**src/rtl/regfile_writeback_queue.sv**
```systemverilog
// In-order writeback FIFO that drains up to two results per cycle onto the
// register file's dual write ports. Define ZERO_REG_DROP_EN to discard index-0 results.
module regfile_writeback_queue #(
  parameter int DEPTH  = 8,
  parameter int DATA_W = 32,
  parameter int IDX_W  = 5
) (
  input  logic                     clk,
  input  logic                     clr,
  input  logic                     in_valid,
  output logic                     in_ready,
  input  logic [IDX_W-1:0]         in_index,
  input  logic [DATA_W-1:0]        in_data,
  input  logic                     drain_en,
  output logic                     write1,
  output logic [IDX_W-1:0]         write_index1,
  output logic [DATA_W-1:0]        write_data1,
  output logic                     write2,
  output logic [IDX_W-1:0]         write_index2,
  output logic [DATA_W-1:0]        write_data2,
  output logic [$clog2(DEPTH):0]   count,
  output logic                     empty,
  output logic                     full
);

  localparam int PTR_W = $clog2(DEPTH);
  localparam int CNT_W = PTR_W + 1;

  logic [IDX_W-1:0]  idx_q  [DEPTH];
  logic [DATA_W-1:0] data_q [DEPTH];
  logic [PTR_W-1:0]  head_q, head_d, tail_q, tail_d, head_nxt;
  logic [CNT_W-1:0]  count_q, count_d;
  logic              push, store, pair_ok;
  logic [1:0]        pops;

  // DEPTH is a power of two, so pointer arithmetic wraps for free.
  assign head_nxt = head_q + PTR_W'(1);
  assign full     = (count_q == CNT_W'(DEPTH));
  assign empty    = (count_q == '0);
  assign in_ready = !full;
  assign count    = count_q;
  assign push     = in_valid && in_ready;

`ifdef ZERO_REG_DROP_EN
  assign store = push && (in_index != '0);
`else
  assign store = push;
`endif

  // NOTE: every output of this block gets a default first so no latch is inferred.
  always_comb begin
    write1       = 1'b0;
    write_index1 = '0;
    write_data1  = '0;
    write2       = 1'b0;
    write_index2 = '0;
    write_data2  = '0;
    pops         = 2'd0;
    pair_ok      = (count_q >= CNT_W'(2)) && (idx_q[head_q] != idx_q[head_nxt]);
    if (drain_en && !empty) begin
      write1       = 1'b1;
      write_index1 = idx_q[head_q];
      write_data1  = data_q[head_q];
      pops         = 2'd1;
      // Same index twice would collide in the register file; hold the younger one.
      if (pair_ok) begin
        write2       = 1'b1;
        write_index2 = idx_q[head_nxt];
        write_data2  = data_q[head_nxt];
        pops         = 2'd2;
      end
    end
    head_d  = head_q + PTR_W'(pops);
    tail_d  = store ? tail_q + PTR_W'(1) : tail_q;
    count_d = count_q + CNT_W'(store) - CNT_W'(pops);
  end

  // NOTE: sequential state uses non-blocking assignments only.
  always_ff @(posedge clk) begin
    if (clr) begin
      head_q  <= '0;
      tail_q  <= '0;
      count_q <= '0;
    end else begin
      head_q  <= head_d;
      tail_q  <= tail_d;
      count_q <= count_d;
    end
  end

  // NOTE: storage is not reset; count gates every read, so stale slots are never seen.
  always_ff @(posedge clk) begin
    if (store && !clr) begin
      idx_q[tail_q]  <= in_index;
      data_q[tail_q] <= in_data;
    end
  end

endmodule
```
**config.mk**
```make
export PLATFORM = asap7
export DESIGN_NAME = regfile_writeback_queue
export DESIGN_NICKNAME = d
export VERILOG_FILES = /design/src/rtl/regfile_writeback_queue.sv
export SDC_FILE = /design/constraint.sdc
export NUM_CORES = 1
export LEC_CHECK = 0
export ABC_AREA = 1
export BUFFER_PORTS_ARGS = -buffer_cell BUFx2_ASAP7_75t_R
export CORE_AREA = 1 1 24.2 24.4
export CORNER = TC
export CTS_CLUSTER_SIZE = 28
export DETAILED_ROUTE_END_ITERATION = 8
export DIE_AREA = 0 0 25.2 25.4
export HOLD_SLACK_MARGIN = 3.0
export PLACE_DENSITY = 0.68
export SLEW_MARGIN = 10
export SYNTH_ARGS = -nofsm -noshare
export SYNTH_HDL_FRONTEND = slang
export SYNTH_SLANG_ARGS = --single-unit
```
**constraint.sdc**
```tcl
# times in ps, capacitances in fF
create_clock -name clk -period 461 [get_ports clk]
set_input_delay 23.05 -clock clk [delete_from_list [all_inputs] [get_ports clk]]
set_output_delay 23.05 -clock clk [all_outputs]
set_load 2 [all_outputs]
```
**asap7_excerpts/config.mk**
```make
# Excerpt of asap7/config.mk
# A value set with ?= is a default, which the design's own settings replace.
export DONT_USE_CELLS          = *x1p*_ASAP7* *xp*_ASAP7*
export DONT_USE_CELLS          += SDF* ICG*
export IO_PLACER_H             ?= M4
export IO_PLACER_V             ?= M5
export PLACE_DENSITY ?= 0.60
export MIN_ROUTING_LAYER       ?= M2
export MIN_CLK_ROUTING_LAYER   ?= M4
export MAX_ROUTING_LAYER       ?= M7
```
**asap7_excerpts/tech.lef**
```lef
# Excerpt of asap7/lef/asap7_tech_1x_201209.lef
LAYER M1
  TYPE ROUTING ;
  DIRECTION VERTICAL ;
  PITCH 0.036 ;
  WIDTH 0.018 ;
END M1
LAYER M2
  TYPE ROUTING ;
  DIRECTION HORIZONTAL ;
  WIDTH 0.018 ;
  PITCH 0.045 0.036 ;
END M2
LAYER M3
  TYPE ROUTING ;
  DIRECTION VERTICAL ;
  PITCH 0.036 ;
  WIDTH 0.018 ;
END M3
LAYER M4
  TYPE ROUTING ;
  DIRECTION HORIZONTAL ;
  PITCH 0.048 ;
  WIDTH 0.024 ;
END M4
LAYER M5
  TYPE ROUTING ;
  DIRECTION VERTICAL ;
  PITCH 0.048 ;
  WIDTH 0.024 ;
END M5
LAYER M6
  TYPE ROUTING ;
  DIRECTION HORIZONTAL ;
  PITCH 0.064 ;
  WIDTH 0.032 ;
END M6
LAYER M7
  TYPE ROUTING ;
  DIRECTION VERTICAL ;
  PITCH 0.064 ;
  WIDTH 0.032 ;
  TYPE ROUTING ;
  DIRECTION VERTICAL ;
END M7
# Excerpt of asap7/lef/asap7sc7p5t_28_R_1x_220121a.lef
SITE asap7sc7p5t
  CLASS CORE ;
  SIZE 0.054 BY 0.270 ;
END asap7sc7p5t
```
**asap7_excerpts/setRC.tcl**
```tcl
# Excerpt of asap7/setRC.tcl
# Resistance in kohm and capacitance in fF, per um of wire. Final timing uses extracted values instead.
set_layer_rc -layer M2 -resistance 4.62311E-02 -capacitance 1.84542E-01
set_layer_rc -layer M3 -resistance 3.63251E-02 -capacitance 1.53955E-01
set_layer_rc -layer M4 -resistance 2.03083E-02 -capacitance 1.89434E-01
set_layer_rc -layer M5 -resistance 1.93005E-02 -capacitance 1.71593E-01
set_layer_rc -layer M6 -resistance 1.18619E-02 -capacitance 1.76146E-01
set_layer_rc -layer M7 -resistance 1.25311E-02 -capacitance 1.47030E-01
set_wire_rc -signal -resistance 3.23151E-02 -capacitance 1.73323E-01
set_wire_rc -clock -resistance 5.13971E-02 -capacitance 1.44549E-01
```
**asap7_excerpts/cells.lib**
```liberty
/* Parts of the Liberty data used for synthesis and timing (excerpt, values as in the source).
   Cells: for some kinds of gate, the type with the most instances after synthesis (run 1). It also
   covers part of the worst setup path after layout (run 1). Delay tables are given for some arcs of
   that path. The other tables are samples, cut to their first index points. All files have the
   units and conditions of the first. Other cells, attributes and tables are omitted. */
/* asap7/lib/NLDM/asap7sc7p5t_AO_RVT_TT_nldm_211120.lib.gz */
library (asap7sc7p5t_AO_RVT_TT_nldm_211120) {
  delay_model : table_lookup;
  capacitive_load_unit (1,ff);
  leakage_power_unit : "1pW";
  time_unit : "1ps";
  voltage_unit : "1V";
  nom_temperature : 25;
  nom_voltage : 0.7;
  operating_conditions (PVT_0P7V_25C) {
    process : 1;
    temperature : 25;
    voltage : 0.7;
  }
  power_lut_template (power_template_7x7_x1) {
    variable_1 : input_transition_time;
    variable_2 : total_output_net_capacitance;
  }
  cell (AO21x1_ASAP7_75t_R) {
    area : 0.08748;
    leakage_power () {
      value : 121.333;
    }
    pin (Y) {
      direction : output;
      function : "(A1 * A2) + (B)";
      max_capacitance : 46.08;
      internal_power () {
        related_pin : "B";
        when : "(!A1 * !A2)";
        rise_power (power_template_7x7_x1) {
          index_1 ("5, 10");
          index_2 ("0.72, 1.44, 2.88");
          values ( \
            "0.101072, 0.105126, 0.108445", \
            "0.096912, 0.100737, 0.104178" \
          );
        }
      }
    }
    pin (A1) {
      direction : input;
      capacitance : 0.556025;
      rise_capacitance : 0.556025;
      fall_capacitance : 0.547479;
    }
    pin (A2) {
      direction : input;
      capacitance : 0.57002;
      rise_capacitance : 0.57002;
      fall_capacitance : 0.56961;
    }
    pin (B) {
      direction : input;
      capacitance : 0.570737;
      rise_capacitance : 0.56451;
      fall_capacitance : 0.570737;
    }
  }
}
/* asap7/lib/NLDM/asap7sc7p5t_INVBUF_RVT_TT_nldm_220122.lib.gz */
library (asap7sc7p5t_INVBUF_RVT_TT_nldm_211120) {
  lu_table_template (delay_template_7x7_x1) {
    variable_1 : input_net_transition;
    variable_2 : total_output_net_capacitance;
  }
  cell (BUFx2_ASAP7_75t_R) {
    area : 0.0729;
    leakage_power () {
      value : 136.426;
    }
    pin (Y) {
      direction : output;
      function : "A";
      max_capacitance : 92.16;
    }
    pin (A) {
      direction : input;
      capacitance : 0.534279;
      rise_capacitance : 0.534279;
      fall_capacitance : 0.53423;
    }
  }
  cell (INVx1_ASAP7_75t_R) {
    area : 0.04374;
    leakage_power () {
      value : 51.1588;
    }
    pin (Y) {
      direction : output;
      function : "!A";
      max_capacitance : 46.08;
    }
    pin (A) {
      direction : input;
      capacitance : 0.619928;
      rise_capacitance : 0.619928;
      fall_capacitance : 0.619647;
    }
  }
  cell (INVx4_ASAP7_75t_R) {
    area : 0.08748;
    pin (Y) {
      direction : output;
      function : "!A";
      max_capacitance : 184.32;
      timing () {
        related_pin : "A";
        timing_sense : negative_unate;
        timing_type : combinational;
        cell_fall (delay_template_7x7_x1) {
          index_1 ("5, 10, 20, 40, 80, 160, 320");
          index_2 ("2.88, 5.76, 11.52, 23.04, 46.08, 92.16, 184.32");
          values ( \
            "5.77387, 8.1719, 12.8876, 22.3056, 41.0858, 78.6737, 153.832", \
            "7.3937, 9.92727, 14.6436, 24.0479, 42.7903, 80.4096, 155.504", \
            "9.68742, 13.0611, 18.2537, 27.7135, 46.4989, 84.037, 159.265", \
            "12.6876, 17.405, 24.3913, 34.9901, 53.5655, 91.2315, 166.59", \
            "16.5167, 23.0462, 32.7445, 46.9008, 68.0923, 105.41, 180.271", \
            "21.3209, 30.2569, 43.6063, 62.9161, 92.1205, 134.655, 209.699", \
            "26.8802, 39.1896, 57.7266, 84.6504, 124.323, 182.389, 268.219" \
          );
        }
      }
    }
    pin (A) {
      direction : input;
      capacitance : 2.33645;
      rise_capacitance : 2.3361;
      fall_capacitance : 2.33645;
    }
  }
}
/* asap7/lib/NLDM/asap7sc7p5t_SEQ_RVT_TT_nldm_220123.lib */
library (asap7sc7p5t_SEQ_RVT_TT_nldm_220123) {
  power_lut_template (passive_power_template_7x1) {
    variable_1 : input_transition_time;
  }
  cell (DFFHQNx1_ASAP7_75t_R) {
    area : 0.2916;
    leakage_power () {
      value : 229.737;
    }
    pin (QN) {
      direction : output;
      function : "IQN";
      max_capacitance : 46.08;
    }
    pin (CLK) {
      direction : input;
      capacitance : 0.474736;
      rise_capacitance : 0.474467;
      fall_capacitance : 0.474736;
      internal_power () {
        when : "(!D * !QN)";
        fall_power (passive_power_template_7x1) {
          index_1 ("5, 10");
          values ( \
            "0.573837, 0.570405" \
          );
        }
      }
    }
    pin (D) {
      direction : input;
      capacitance : 0.558822;
      rise_capacitance : 0.558822;
      fall_capacitance : 0.555706;
    }
    ff (IQN,IQNN) {
      clocked_on : "CLK";
      next_state : "!D";
    }
  }
}
/* asap7/lib/NLDM/asap7sc7p5t_SIMPLE_RVT_TT_nldm_211120.lib.gz */
library (asap7sc7p5t_SIMPLE_RVT_TT_nldm_211120) {
  lu_table_template (delay_template_7x7_x1) {
    variable_1 : input_net_transition;
    variable_2 : total_output_net_capacitance;
  }
  cell (NAND2x1_ASAP7_75t_R) {
    area : 0.08748;
    pin (Y) {
      direction : output;
      function : "(!A) + (!B)";
      max_capacitance : 46.08;
      timing () {
        related_pin : "A";
        timing_sense : negative_unate;
        timing_type : combinational;
        cell_rise (delay_template_7x7_x1) {
          index_1 ("5, 10, 20, 40, 80, 160, 320");
          index_2 ("0.72, 1.44, 2.88, 5.76, 11.52, 23.04, 46.08");
          values ( \
            "10.3771, 13.3413, 19.1228, 30.5845, 53.379, 98.8811, 189.833", \
            "12.0925, 15.154, 20.9162, 32.3863, 55.2153, 100.62, 191.583", \
            "15.7507, 18.7545, 24.5881, 36.0576, 58.8838, 104.254, 195.214", \
            "21.3315, 25.3203, 32.1452, 43.7216, 66.2966, 111.945, 202.613", \
            "29.1912, 34.8475, 43.9521, 58.3469, 81.6269, 126.7, 217.199", \
            "40.4332, 48.1528, 60.5689, 80.4883, 110.823, 157.212, 247.532", \
            "57.4361, 67.6185, 84.5849, 111.54, 153.242, 214.379, 309.309" \
          );
        }
      }
    }
    pin (A) {
      direction : input;
      capacitance : 0.990183;
      rise_capacitance : 0.990183;
      fall_capacitance : 0.953971;
    }
    pin (B) {
      direction : input;
      capacitance : 0.990331;
      rise_capacitance : 0.988843;
      fall_capacitance : 0.990331;
    }
  }
  cell (NOR2x1_ASAP7_75t_R) {
    area : 0.08748;
    leakage_power () {
      value : 82.0628;
    }
    pin (Y) {
      direction : output;
      function : "(!A * !B)";
      max_capacitance : 46.08;
    }
    pin (A) {
      direction : input;
      capacitance : 1.00136;
      rise_capacitance : 0.963743;
      fall_capacitance : 1.00136;
    }
    pin (B) {
      direction : input;
      capacitance : 1.01718;
      rise_capacitance : 1.01718;
      fall_capacitance : 1.01471;
    }
  }
}
```
[Word-level counts from Yosys, hierarchy flattened]
Memory sizes are Yosys's and may differ from the RTL's. A register that Yosys moved wholly into a read port is not among the register bits.
Index checks and enable logic that the tools add are counted.
Storage, ports and cells
  register bits: 10
  memory bits (writable): 296
  bits of input ports: 41
  output and inout port bits: 83
  logic and storage cells: 36
  memories kept: 2
Operators by class
  add/sub/neg operators: 5
  magnitude comparators: 1
  eq/ne operators: 2
  multiplexer cells: 15
  reduce and logical (&&, ||, !) cells: 8
Memory list
  data_q: depth 8, bits a word 32, rd ports 2, clocked after Yosys merged registers in 1, wr ports 1, RTL line 30  | logic [DATA_W-1:0] data_q [DEPTH];
  idx_q: depth 8, bits a word 5, rd ports 2, clocked after Yosys merged registers in 1, wr ports 1, RTL line 29  | logic [IDX_W-1:0] idx_q [DEPTH];
Operators by type and width (number)
  $mux W32: 3
  $mux W5: 3
  $add A3 B1 Y3 const B: 2
  $mux W3: 2
  $mux W1: 5
  $ne A5 B5 Y1: 1
  $add A4 B1 Y4: 1
  $eq A4 B4 Y1 const B: 1
  $ge A4 B2 Y1 const B: 1
  $logic_and A1 B1 Y1: 4
  $logic_not A4 Y1: 1
  $mux W2: 2
  $sub A4 B2 Y4: 1
  $add A3 B2 Y3: 1
  $logic_not A1 Y1: 3

[Logic depth before layout (Yosys ltp)]
Gate-level depths: netlist (run 1).
An unclocked memory read counts as a cell.
  depth after elaboration: 8
  mapped depth: 15

[Worst setup path after synthesis (run 1)]
OpenSTA, ideal clock, no wires.
  kind: reg2reg
  start: register head_q[0]
  end: register head_q[1]
  setup time: 20.6 ps
  data arrival time: 432.7 ps
  path slack: 7.7 ps
  cell stages (with the launch flop): 14
  clock period less this slack: 453.3 ps
  path through: DFFHQNx1 > NOR2x2 > BUFx6f > XOR2x1 > BUFx6f > AOI21x1 > NOR2x1 > XOR2x2 > NAND3x1 > OAI21x1 > NOR2x2 > BUFx3 > FAx1 > NOR2x1
Between the ends
  word-level cells in the longest chain between the ends: 7
Ends and longest elaborated chain
  start: declaration: RTL line 31  | logic [PTR_W-1:0] head_q, head_d, tail_q, tail_d, head_nxt;
  start signal: assignment: RTL line 81  | head_q <= '0;
  start signal: assignment: RTL line 85  | head_q <= head_d;
  $add A3 B1 Y3: RTL line 37  | assign head_nxt = head_q + PTR_W'(1);
  $mem_v2 Z8 W5
  $ne A5 B5 Y1: RTL line 59  | pair_ok = (count_q >= CNT_W'(2)) && (idx_q[head_q] != idx_q[head_nxt]);
  $logic_and A1 B1 Y1: RTL line 59
  $mux W2: RTL line 66  | if (pair_ok) begin
  $mux W2: RTL line 60  | if (drain_en && !empty) begin
  $add A3 B2 Y3 *: RTL line 73  | head_d = head_q + PTR_W'(pops);
Every way passes the cells marked *; elsewhere a longest branch is shown, timed or not.
A chain may end at the register's enable or synchronous reset.

[Final worst setup path (run 1)]
  start: register head_q[0]
  end: output port write_data2[28]
Between the ends
  word-level cells in the longest chain between the ends: 6
  elaborated cells on any way between the ends: 7
Ends and longest elaborated chain
  $add A3 B1 Y3 *: RTL line 37
  $mem_v2 Z8 W5
  $ne A5 B5 Y1: RTL line 59
  $logic_and A1 B1 Y1: RTL line 59
  $mux W32 *: RTL line 66
  $mux W32 *: RTL line 60
  end: declaration: RTL line 20  | output logic [DATA_W-1:0] write_data2,
Marks and branches as above.

[Use of the excerpt's cells after synthesis (run 1)]
Cells by type
  AO21x1: number 355, area 31.055 um2
  NOR2x1: number 316, area 27.644 um2
  DFFHQNx1: number 306, area 89.230 um2
  BUFx2: number 159, area 11.591 um2
  INVx1: number 152, area 6.648 um2
  NAND2x1: number 109, area 9.535 um2
  other types (29): number 659, area 73.571 um2
  total: number 2056, area 249.274 um2

[Slew, load and delay along the final worst setup path (run 1)]
Extracted parasitics: loads include the wires, and delays are computed at the effective capacitance, not at the whole load.
Start of the path
  kind: reg2out
  clock arrival at the launching flip-flop: 89.0 ps
Arcs
  DFFHQNx3: arc CLK -> QN, edges rise -> rise, wire delay to the input 0.0 ps, input slew 15.9 ps, fanout 8, load capacitance 14.79 fF, cell delay 92.3 ps
  NOR2x2: arc A -> Y, edges rise -> fall, wire delay to the input 1.2 ps, input slew 66.0 ps, fanout 5, load capacitance 4.95 fF, cell delay 32.0 ps
  XOR2x2: arc A -> Y, edges fall -> rise, wire delay to the input 0.4 ps, input slew 35.0 ps, fanout 7, load capacitance 9.37 fF, cell delay 58.0 ps
  OAI21x1: arc B -> Y, edges rise -> fall, wire delay to the input 1.6 ps, input slew 49.0 ps, fanout 1, load capacitance 1.37 fF, cell delay 20.3 ps
  NAND2x1: arc A -> Y, edges fall -> rise, wire delay to the input 0.2 ps, input slew 22.4 ps, fanout 2, load capacitance 1.94 fF, cell delay 21.6 ps
  XOR2x2: arc A -> Y, edges rise -> fall, wire delay to the input 0.1 ps, input slew 25.7 ps, fanout 1, load capacitance 1.19 fF, cell delay 31.1 ps
  NAND3x1: arc C -> Y, edges fall -> rise, wire delay to the input 0.1 ps, input slew 10.9 ps, fanout 1, load capacitance 1.00 fF, cell delay 17.5 ps
  OAI21x1: arc A2 -> Y, edges rise -> fall, wire delay to the input 0.1 ps, input slew 21.2 ps, fanout 2, load capacitance 2.91 fF, cell delay 18.1 ps
  NOR2x2: arc B -> Y, edges fall -> rise, wire delay to the input 0.3 ps, input slew 24.6 ps, fanout 4, load capacitance 6.99 fF, cell delay 24.9 ps
  INVx4: arc A -> Y, edges rise -> fall, wire delay to the input 1.7 ps, input slew 40.8 ps, fanout 4, load capacitance 9.61 fF, cell delay 21.9 ps
  BUFx12f: arc A -> Y, edges fall -> fall, wire delay to the input 0.2 ps, input slew 27.4 ps, fanout 5, load capacitance 10.39 fF, cell delay 24.5 ps
  AOI21x1: arc B -> Y, edges fall -> rise, wire delay to the input 2.7 ps, input slew 15.9 ps, fanout 1, load capacitance 2.30 fF, cell delay 19.8 ps
  BUFx3: arc A -> Y, edges rise -> rise, wire delay to the input 0.6 ps, input slew 27.9 ps, fanout 1, load capacitance 2.35 fF, cell delay 23.9 ps
At the end point
  data arrival time: 504.5 ps
  required time: 437.9 ps
  path slack: -66.5 ps

==> results of run 1 <==
-- how the worst max path moves through the flow --
stage	endpoint	cells past startpoint
global placement	count[2]$_SDFF_PP0_	16
floorplan	head_q[1]$_SDFF_PP0_	13
CTS	write_data2[4]	13
detailed placement	count[2]$_SDFF_PP0_	16
finish	write_data2[28]	12
global route	write_data2[11]	12
-- report_power, final --
group	internal (mW)	switching (mW)
combinational	1.49	1.29
sequential	1.29	0.251
clock	0.334	0.279
-- cell type report --
type	count	area, um2	share of cell area
Sequential cell	306	89.3	0.313
Multi-Input combinational cell	1415	141	0.495
Tap cell	172	5.02	0.0176
Clock buffer	29	7.32	0.0257
Inverter	157	7.39	0.0259
Clock inverter	2	0.262	0.000920
Timing Repair Buffer	375	34.8	0.122
-- synthesized netlist by cell type (18+ instances only) --
| master | count | share of area |
|---|---|---|
| AOI21x1 | 57 | 0.027 |
| AND3x1 | 44 | 0.015 |
| DFFHQNx1 | 306 | 0.36 |
| AO22x1 | 30 | 0.016 |
| AND2x2 | 23 | 0.0081 |
| OAI21x1 | 35 | 0.016 |
| INVx1 | 152 | 0.027 |
| NAND2x1 | 109 | 0.038 |
| AO21x1 | 355 | 0.12 |
| BUFx2 | 159 | 0.046 |
| OA211x2 | 106 | 0.050 |
| NOR2x1 | 316 | 0.11 |
| OA21x2 | 150 | 0.061 |
| OR2x2 | 18 | 0.0063 |
| OR3x1 | 77 | 0.027 |
-- cell families after synthesis --
logic type	after synthesis
XOR/XNOR	15
AO/OA/AOI/OAI	796
adder cells (fa/ha/maj)	2
AND/OR/NAND/NOR	602
flip-flops	306
buffers and inverters	335
-- registers in the layout (all words and copies together), names as in the netlist --
signal,count
count,4
data_q,256
head_q,3
idx_q,40
tail_q,3
-- what timing repair did --
action,in CTS,in global routing
hold buffers,150,1
pin swaps,18,36
gates resized for setup,75,65
endpoints found under the setup margin,67,69
setup buffers,12,9
gates cloned,4,3
endpoints found under the hold margin,306,3
-- per-layer routing --
layer,vias up,routed length (um)
M2,10400,2360
M5,0,118
M4,126,592
M6,0,0
M3,1125,2920
M7,-,0
M1,7435,-
-- worst register-to-register path: cells and delay by family, from the launching register on --
kind	cells	stage delay, ps
and+or+nand+nor	4	105
xor gates and xnor gates	2	94
DFF	1	92
AOI/OAI and AO/OA	5	84
buffers and inverters	3	60
adders and majority gates	1	25
-- stage by stage --
stage / TNS (ps) / hold WS [ps] / setup slack (ps) / util
floorplan: 0 / 31.2 / 7.67 / -
global placement: -7.63 / 50.5 / -7.62 / 0.480
detailed placement: -31.7 / 50.7 / -15.4 / 0.480
CTS: -2043 / 4.49 / -62.3 / 0.523
global route: -2960 / 6.67 / -79.9 / 0.530
finish: -2138 / 6.07 / -66.5 / 0.530
==> impl_metrics.tcl, run 1 <==
set metrics [dict create \
    startpoint "head_q[0]$_SDFF_PP0_" \
    fin_crit_ps 528 \
    worstPathArrival_ps 504 \
    htree_levels 1 \
    finalSetupViolCount 42 \
    fillers 2785 \
    area_growth_pct 14.4 \
    synthAdderAreaFrac 0.00164 \
    syn_area_per_cell_um2 0.121 \
    skew_ps 7.80 \
    dr.first_iter.drc_count 431 \
    synthXorXnorAreaFrac 0.00971 \
    r2r_slack_ps -14 \
    insertion_delay_ps 90 \
    path_buf_inv 3 \
    fin_crit_sh 1.14 \
    hold_class "primary input to flop" \
    max_cap_viol_count 0 \
    crit_type "flop to output pin" \
    grt.m3_usage 0.229 \
    leakage_nw 266 \
    finalNonFillerCells 2456 \
    start_kind "flop" \
    start_util 0.463 \
    nNetsFinal 2317 \
    crit-reg2reg-launch "head_q[0]$_SDFF_PP0_" \
    violations "negative setup slack" \
    cp_max_fo 8 \
    grt_pass1_wl_um 9080 \
    reg2reg_depth 15 \
    rsz0062_at_grt "true" \
    max_freq_mhz 1900 \
    outcome "finished with violations" \
    gp_congestion 0.571 \
    design_area_um2 285 \
    drtAntennaViolNets 0 \
    layout_setup_ws_ps -66.5 \
    cp_top_family "simple AND/OR/NAND/NOR gates" \
    grt_use_total 0.109 \
    path_clk_slew_ps 16 \
    drive_above_1_share 0.335 \
    synth_comb_area_leader "compound AO/OA/AOI/OAI gates" \
    rows 86 \
    rr_endpoint "count[2]$_SDFF_PP0_" \
    ys_seq_elements 306 \
    path_cells "NOR2x2 -> XOR2x2 -> OAI21x1 -> NAND2x1 -> XOR2x2 -> NAND3x1 -> OAI21x1 -> NOR2x2 -> INVx4 -> BUFx12f -> AOI21x1 -> BUFx3" \
    final_common_cell "AO21x1" \
    post_drt_wl_per_cell_um 2.44 \
    vias_per_cell 7.78 \
    use_m2 0.265 \
    dp.cells 2251 \
    ios 124 \
    ys_warn_count 1 \
    final_cell_mix "AO21x1, NOR2x1, DFFHQNx1, BUFx2, OA21x2" \
    syn_nets 2099 \
    core_area_um2 538 \
    antenna_cells 0 \
    top_usage_layer "M2" \
    cts_tree "done" \
    p_per_area_nw_per_um2 17300 \
    synth_top_flop_cell "DFFHQNx1" \
    grt-ovfl-total 0 \
    holdPathEnd "count[2]$_SDFF_PP0_" \
    finalMaxSlewViolations 0 \
    grt_pass1_vias 17100 \
    slew_headroom 0.357 \
    netlist_area_um2 249 \
    use_m4 0.0190 \
    yosysSeqAreaShare 0.358 \
    route.detailed.drc 0 \
    ir_drop_v 0.00708 \
    die-area_um2 640 \
    synth_cell_types 35 \
    drtPass1Iterations 6 \
    endpoint_kind "output pin" \
    wl_um 5990 \
    num_vias 19100 \
    numCtsBuffers 19 \
    synth_compound_area_frac 0.334 \
    cp_data_required_time_ps 438 \
    io_buffer_count 123 \
    clock_path_buffers 3 \
    hpwl_um 3540 \
    clock_sinks 306 \
    holdCritStartpoint "clr" \
    tightest_slew_ps 206 \
    holdPathStages 5 \
    async_flop_share 0 \
    crit_slowest_cell "DFFHQNx3" \
    dpl_cell_area_um2 258 \
    die_h_um 25.4 \
    cts-root-buf "BUFx8" \
    finalHoldViolCount 0 \
    finalPower_mw 4.93 \
    die_w_um 25.2 \
    grt_max_degree 122 \
    synthCells 2056 \
    crit_path_max_incr_delay_ps 92 \
    synth-simple-area-share 0.215 \
]
No activity file was read; power rests on OpenSTA's default activity.
==> inputs of run 2 (changes only) <==
==> constraint.sdc (replaced) <==
# times in ps, capacitances in fF
create_clock -name clk -period 461 [get_ports clk]
set_input_delay 46.1 -clock clk [delete_from_list [all_inputs] [get_ports clk]]
set_output_delay 46.1 -clock clk [all_outputs]
set_load 2 [all_outputs]
==> impl_metrics.tcl, run 2 (synthesis gave the netlist of run 1 again) <==
set metrics [dict create \
    final_util 0.525 \
    grt_pass1_wl_um 9220 \
    final_common_cell "AO21x1" \
    finalHoldViolCount 0 \
    path_cells "BUFx6f -> NOR2x2 -> XOR2x2 -> AOI21x1 -> NOR2x1 -> XOR2x2 -> NAND2x1 -> OAI21x1 -> NOR2x2 -> BUFx12f -> OA221x2 -> BUFx6f" \
    pwr-share-seq 0.308 \
    comb_power_share 0.563 \
    crit_type "flop to output pin" \
    wl_m2_um 2430 \
    critPathCapture "write_data2[20]" \
    tightest_slew_ps 211 \
    p_sw_mw 1.84 \
    grt_pass1_vias 17100 \
    top_layer "M5" \
    start_kind "flop" \
    p_int_mw 3.12 \
    startpoint "head_q[1]$_SDFF_PP0_" \
    worstPathArrival_ps 492 \
    cts_tree "done" \
    holdPathStages 3 \
    outcome "finished with violations" \
    wl_um 6100 \
    power_frac_clock 0.128 \
    nNetsFinal 2272 \
    fin_crit_sh 1.17 \
    area_growth_pct 13.2 \
    rows 86 \
    drtAntennaViolNets 0 \
    post_drt_wl_per_cell_um 2.53 \
    p_per_area_nw_per_um2 17600 \
    crit-reg2reg-launch "head_q[1]$_SDFF_PP0_" \
    clock_sinks 306 \
    r2r_slack_ps -11 \
    dpl_cell_area_um2 259 \
    num_vias 19200 \
    slew_headroom 0.339 \
    core_area_um2 538 \
    dp.cells 2259 \
    rr_endpoint "count[2]$_SDFF_PP0_" \
    die_w_um 25.2 \
    grt_use_total 0.111 \
    design_area_um2 282 \
    path_clk_slew_ps 18 \
    finalNonFillerCells 2413 \
    finalMaxSlewViolations 0 \
    grt_max_degree 76 \
    reg2reg_depth 18 \
    vias_per_cell 7.98 \
    final_cell_mix "AO21x1, NOR2x1, DFFHQNx1, BUFx2, OA21x2" \
    start_util 0.463 \
    skew_ps 9.46 \
    fin_tns_setup_ps -2909 \
    violations "negative setup slack" \
    numCtsBuffers 18 \
    rsz0062_at_grt "true" \
    gp_congestion 0.569 \
    drive_above_1_share 0.320 \
    crit_path_max_incr_delay_ps 78 \
    max_freq_mhz 1860 \
    cts-root-buf "BUFx8" \
    layout_setup_ws_ps -76.9 \
    ios 124 \
    crit_slowest_cell "DFFHQNx3" \
    insertion_delay_ps 91 \
    switching_share 0.371 \
    finalSetupViolCount 57 \
    dr.first_iter.drc_count 489 \
    drtPass1Iterations 4 \
    dr_wl_m3_um 2920 \
    hpwl_um 3600 \
    hold_class "primary input to flop" \
    ir_drop_v 0.00667 \
    htree_levels 1 \
    max_cap_viol_count 0 \
    top_register "data_q" \
    post-place-ws_ps -10.5 \
    die_h_um 25.4 \
    finalPower_mw 4.96 \
    io_buffer_count 123 \
    cp_data_required_time_ps 415 \
    whs_ps 7.12 \
    clock_path_buffers 3 \
    die-area_um2 640 \
    endpoint_kind "output pin" \
    grt-ovfl-total 0 \
    largest_register_ff_count 256 \
    dr_wl_m4_um 645 \
    route.detailed.drc 0 \
    cp_max_fo 11 \
    fin_crit_ps 538 \
    leakage_nw 263 \
    antenna_cells 0 \
]
-- run 2: cell types whose count changed in the layout (fill, tap and decap cells not counted), sizes merged --
| cell | previous run | this run |
|---|---|---|
| INV | 158 | 162 |
| BUF | 404 | 356 |
| XOR2 | 9 | 10 |
-- run 2: repair_timing --
action / in CTS / in global routing
gates resized for setup: 110 / 42
cloned: 5 / 2
setup buffers: 21 / 13
pin swaps: 19 / 29
setup endpoints to repair: 71 / 69
endpoints found under the hold margin: 299 / 17
hold buffers: 80 / 6
-- run 2: worst min path at each step --
stage / start / endpoint / slack [ps]
6_report: in_data[30] / data_q[0][30]$_DFFE_PP_ / 7
5_1_grt: in_data[3] / data_q[1][3]$_DFFE_PP_ / 4
4_1_cts: in_data[31] / data_q[5][31]$_DFFE_PP_ / 3
3_5_place_dp: data_q[7][30]$_DFFE_PP_ / data_q[7][30]$_DFFE_PP_ / 67
3_3_place_gp: data_q[7][31]$_DFFE_PP_ / data_q[7][31]$_DFFE_PP_ / 66
2_1_floorplan: in_data[16] / data_q[2][16]$_DFFE_PP_ / 54
-- run 2: cell type report --
| type | count | area [um2] |
|---|---|---|
| clock inverters | 5 | 0.729 |
| well taps | 172 | 5.02 |
| repair buffers | 329 | 31.5 |
| repair inverters | 1 | 0.117 |
| fillers | 2699 | 256 |
| inverters | 157 | 7.19 |
| flip-flops and latches | 306 | 89.3 |
| clock buffers | 27 | 7.42 |
| multi-input cells | 1416 | 141 |
-- run 2: routing by layer --
| layer | global-route usage | vias to the layer above |
|---|---|---|
| M7 | 0 | - |
| M6 | 0 | 0 |
| M5 | 0.0175 | 0 |
| M4 | 0.0233 | 114 |
| M3 | 0.227 | 1205 |
| M2 | 0.270 | 10600 |
| M1 | - | 7348 |
-- run 2: worst max-delay path, delay by kind of cell (launching register included) --
kind,cells,cell delay (ps)
AOI/OAI and AO/OA,3,80
xor gates and xnor gates,2,80
buffers and inverters,3,76
DFF,1,78
and+or+nand+nor,4,75
-- run 2: power by group through the flow --
stage	registers (mW)	logic [mW]	clock network (mW)
detailed placement	1.55	2.56	0
global route	1.54	2.91	0.663
global placement	1.55	2.55	0
finish	1.53	2.79	0.637
floorplan	1.52	2.11	0
CTS	1.53	2.73	0.642
==> inputs of run 3 (changes only) <==
- CELL_PAD_IN_SITES_DETAIL_PLACEMENT: default -> 0
- CELL_PAD_IN_SITES_GLOBAL_PLACEMENT: default -> 2
- CORE_AREA: 1 1 24.2 24.4 -> 1 1 27.5 27.7
- DIE_AREA: 0 0 25.2 25.4 -> 0 0 28.5 28.7
- PLACE_DENSITY: 0.68 -> default
- PLACE_DENSITY_LB_ADDON: default -> 0.1
==> impl_metrics.tcl, run 3 (synthesis gave the netlist of run 1 again) <==
set metrics [dict create \
    gp_congestion 0.542 \
    startpoint "head_q[1]$_SDFF_PP0_" \
    fin_crit_ps 545 \
    clock_path_buffers 3 \
    num_vias 19100 \
    endpoint_kind "output pin" \
    leakage_nw 260 \
    io_buffer_count 123 \
    drtPass1Iterations 4 \
    grt_pass1_wl_um 10000 \
    hpwl_um 4220 \
    drtAntennaViolNets 0 \
    grt_use_total 0.0969 \
    slew_headroom 0.485 \
    grt_pass1_vias 16900 \
    core_area_um2 700 \
    dr_wl_m3_um 3360 \
    skew_ps 9.63 \
    finalSetupViolCount 48 \
    crit_path_max_incr_delay_ps 80 \
    tightest_slew_ps 165 \
    path_buf_inv 4 \
    dr.first_iter.drc_count 381 \
    multiInputGateArea_um2 140 \
    die_w_um 28.5 \
    finalNonFillerCells 2483 \
    outcome "finished with violations" \
    worstPathArrival_ps 499 \
    largest_register_ff_count 256 \
    rsz0062_at_grt "true" \
    holdPathEnd "data_q[6][4]$_DFFE_PP_" \
    antenna_cells 0 \
    cts_tree "done" \
    holdPathStages 3 \
    crit_type "flop to output pin" \
    die-area_um2 818 \
    insertion_delay_ps 94 \
    r2r_slack_ps -30 \
    crit_slowest_cell "DFFHQNx3" \
    path_cells "BUFx10 -> OR2x2 -> AOI21x1 -> OAI21x1 -> NAND2x1 -> XOR2x2 -> NAND3x1 -> OAI21x1 -> NOR2x2 -> BUFx6f -> BUFx6f -> OA21x2 -> BUFx6f" \
    violations "negative setup slack" \
    cts-root-buf "BUFx8" \
    ios 124 \
    wl_m2_um 3030 \
    start_kind "flop" \
    post_drt_wl_per_cell_um 2.79 \
    dpl_cell_area_um2 262 \
    final_util 0.404 \
    fin_crit_sh 1.18 \
    cpMostUsedCell "BUFx6f" \
    htree_levels 1 \
    ir_drop_v 0.00443 \
    dp.cells 2341 \
    wl_um 6930 \
    reg2reg_depth 18 \
    nNetsFinal 2267 \
    hold_class "primary input to flop" \
    grt_max_degree 75 \
    p_per_area_nw_per_um2 17500 \
    cp_max_fo 39 \
    drive_above_1_share 0.314 \
    route.detailed.drc 0 \
    dr_wl_m4_um 423 \
    area_growth_pct 13.4 \
    seq_area_um2 89.3 \
    cp_top_family "buffers and inverters" \
    crit-reg2reg-launch "head_q[1]$_SDFF_PP0_" \
    finalMaxSlewViolations 0 \
    rr_endpoint "count[2]$_SDFF_PP0_" \
    grt-ovfl-total 0 \
    top_register "data_q" \
    layout_setup_ws_ps -83.6 \
    worst-path-stages 13 \
    path_clk_slew_ps 17 \
    die_h_um 28.7 \
    final_common_cell "AO21x1" \
    clock_sinks 306 \
    design_area_um2 283 \
    max_freq_mhz 1840 \
    rows 98 \
    final_cell_mix "AO21x1, NOR2x1, DFFHQNx1, BUFx2, OA21x2" \
    max_cap_viol_count 0 \
    fillers 3680 \
    vias_per_cell 7.69 \
    finalHoldViolCount 0 \
    holdCritStartpoint "in_data[4]" \
    cp_data_required_time_ps 415 \
    start_util 0.356 \
    numCtsBuffers 20 \
]
[run 3: cell count changes in the layout (fill, tap and decap cells not counted), sizes merged]
cell and change:
BUF -5, INV +1
[run 3: repair_timing]
action	in CTS	in global routing
gates cloned	1	3
pin swaps	14	7
resized for setup	89	25
setup buffers	11	7
setup endpoints to repair	70	70
hold buffers	85	1
hold endpoints to repair	300	1
[run 3: power by group]
group	leakage, nW	total [mW]	internal [mW]	switching [mW]
combinational	179	2.73	1.44	1.29
clock	13.4	0.684	0.377	0.307
sequential	68.1	1.53	1.28	0.242
[run 3: worst max path at each step]
stage / to
after floorplan: head_q[1]$_SDFF_PP0_
after global placement: count[2]$_SDFF_PP0_
after detailed placement: count[2]$_SDFF_PP0_
after CTS: write_data2[4]
after global routing: write_data2[25]
final: write_data2[31]
[run 3: stage by stage]
step	TNS, ps	hold slack (ps)	power (mW)	setup WS (ps)
after floorplan	0	54.3	3.63	7.67
after global placement	0	66.5	4.14	0.152
after detailed placement	-4.87	66.9	4.14	-4.69
after CTS	-2692	3.13	4.92	-82.2
after global routing	-3840	3.62	5.13	-104
final	-2858	6.75	4.94	-83.6
[run 3: worst reg2reg max path, stage by stage (launching register included)]
cell      delay, ps
DFFHQNx3         80
BUFx10           37
NOR3x1           48
NOR2x1           18
AOI21x1          16
NOR2x1           18
BUFx3            23
XOR2x2           35
NOR3x1           13
AOI21x1          19
BUFx3            22
BUFx3            19
OAI21x1          14
AOI21x1          22
INVx2            15
FAx1             30
BUFx3            27
OAI21x1          11
AOI21x1          12
[run 3: final cells by class]
type | count | share of cell area
clock buffer | 28 | 0.0283
timing repair buffer | 323 | 0.106
multi-input combinational | 1416 | 0.496
tap | 246 | 0.0254
sequential | 306 | 0.316
inverter | 157 | 0.0253
clock inverter | 7 | 0.00309
[run 3: routing by layer]
metal | global-route usage | share of wire | up-vias
M1 | - | - | 7337
M2 | 0.242 | 0.44 | 10800
M3 | 0.200 | 0.48 | 842
M4 | 0.0130 | 0.061 | 124
M5 | 0.0131 | 0.017 | 2
M6 | 0 | 0 | 2
M7 | 0 | 0 | -
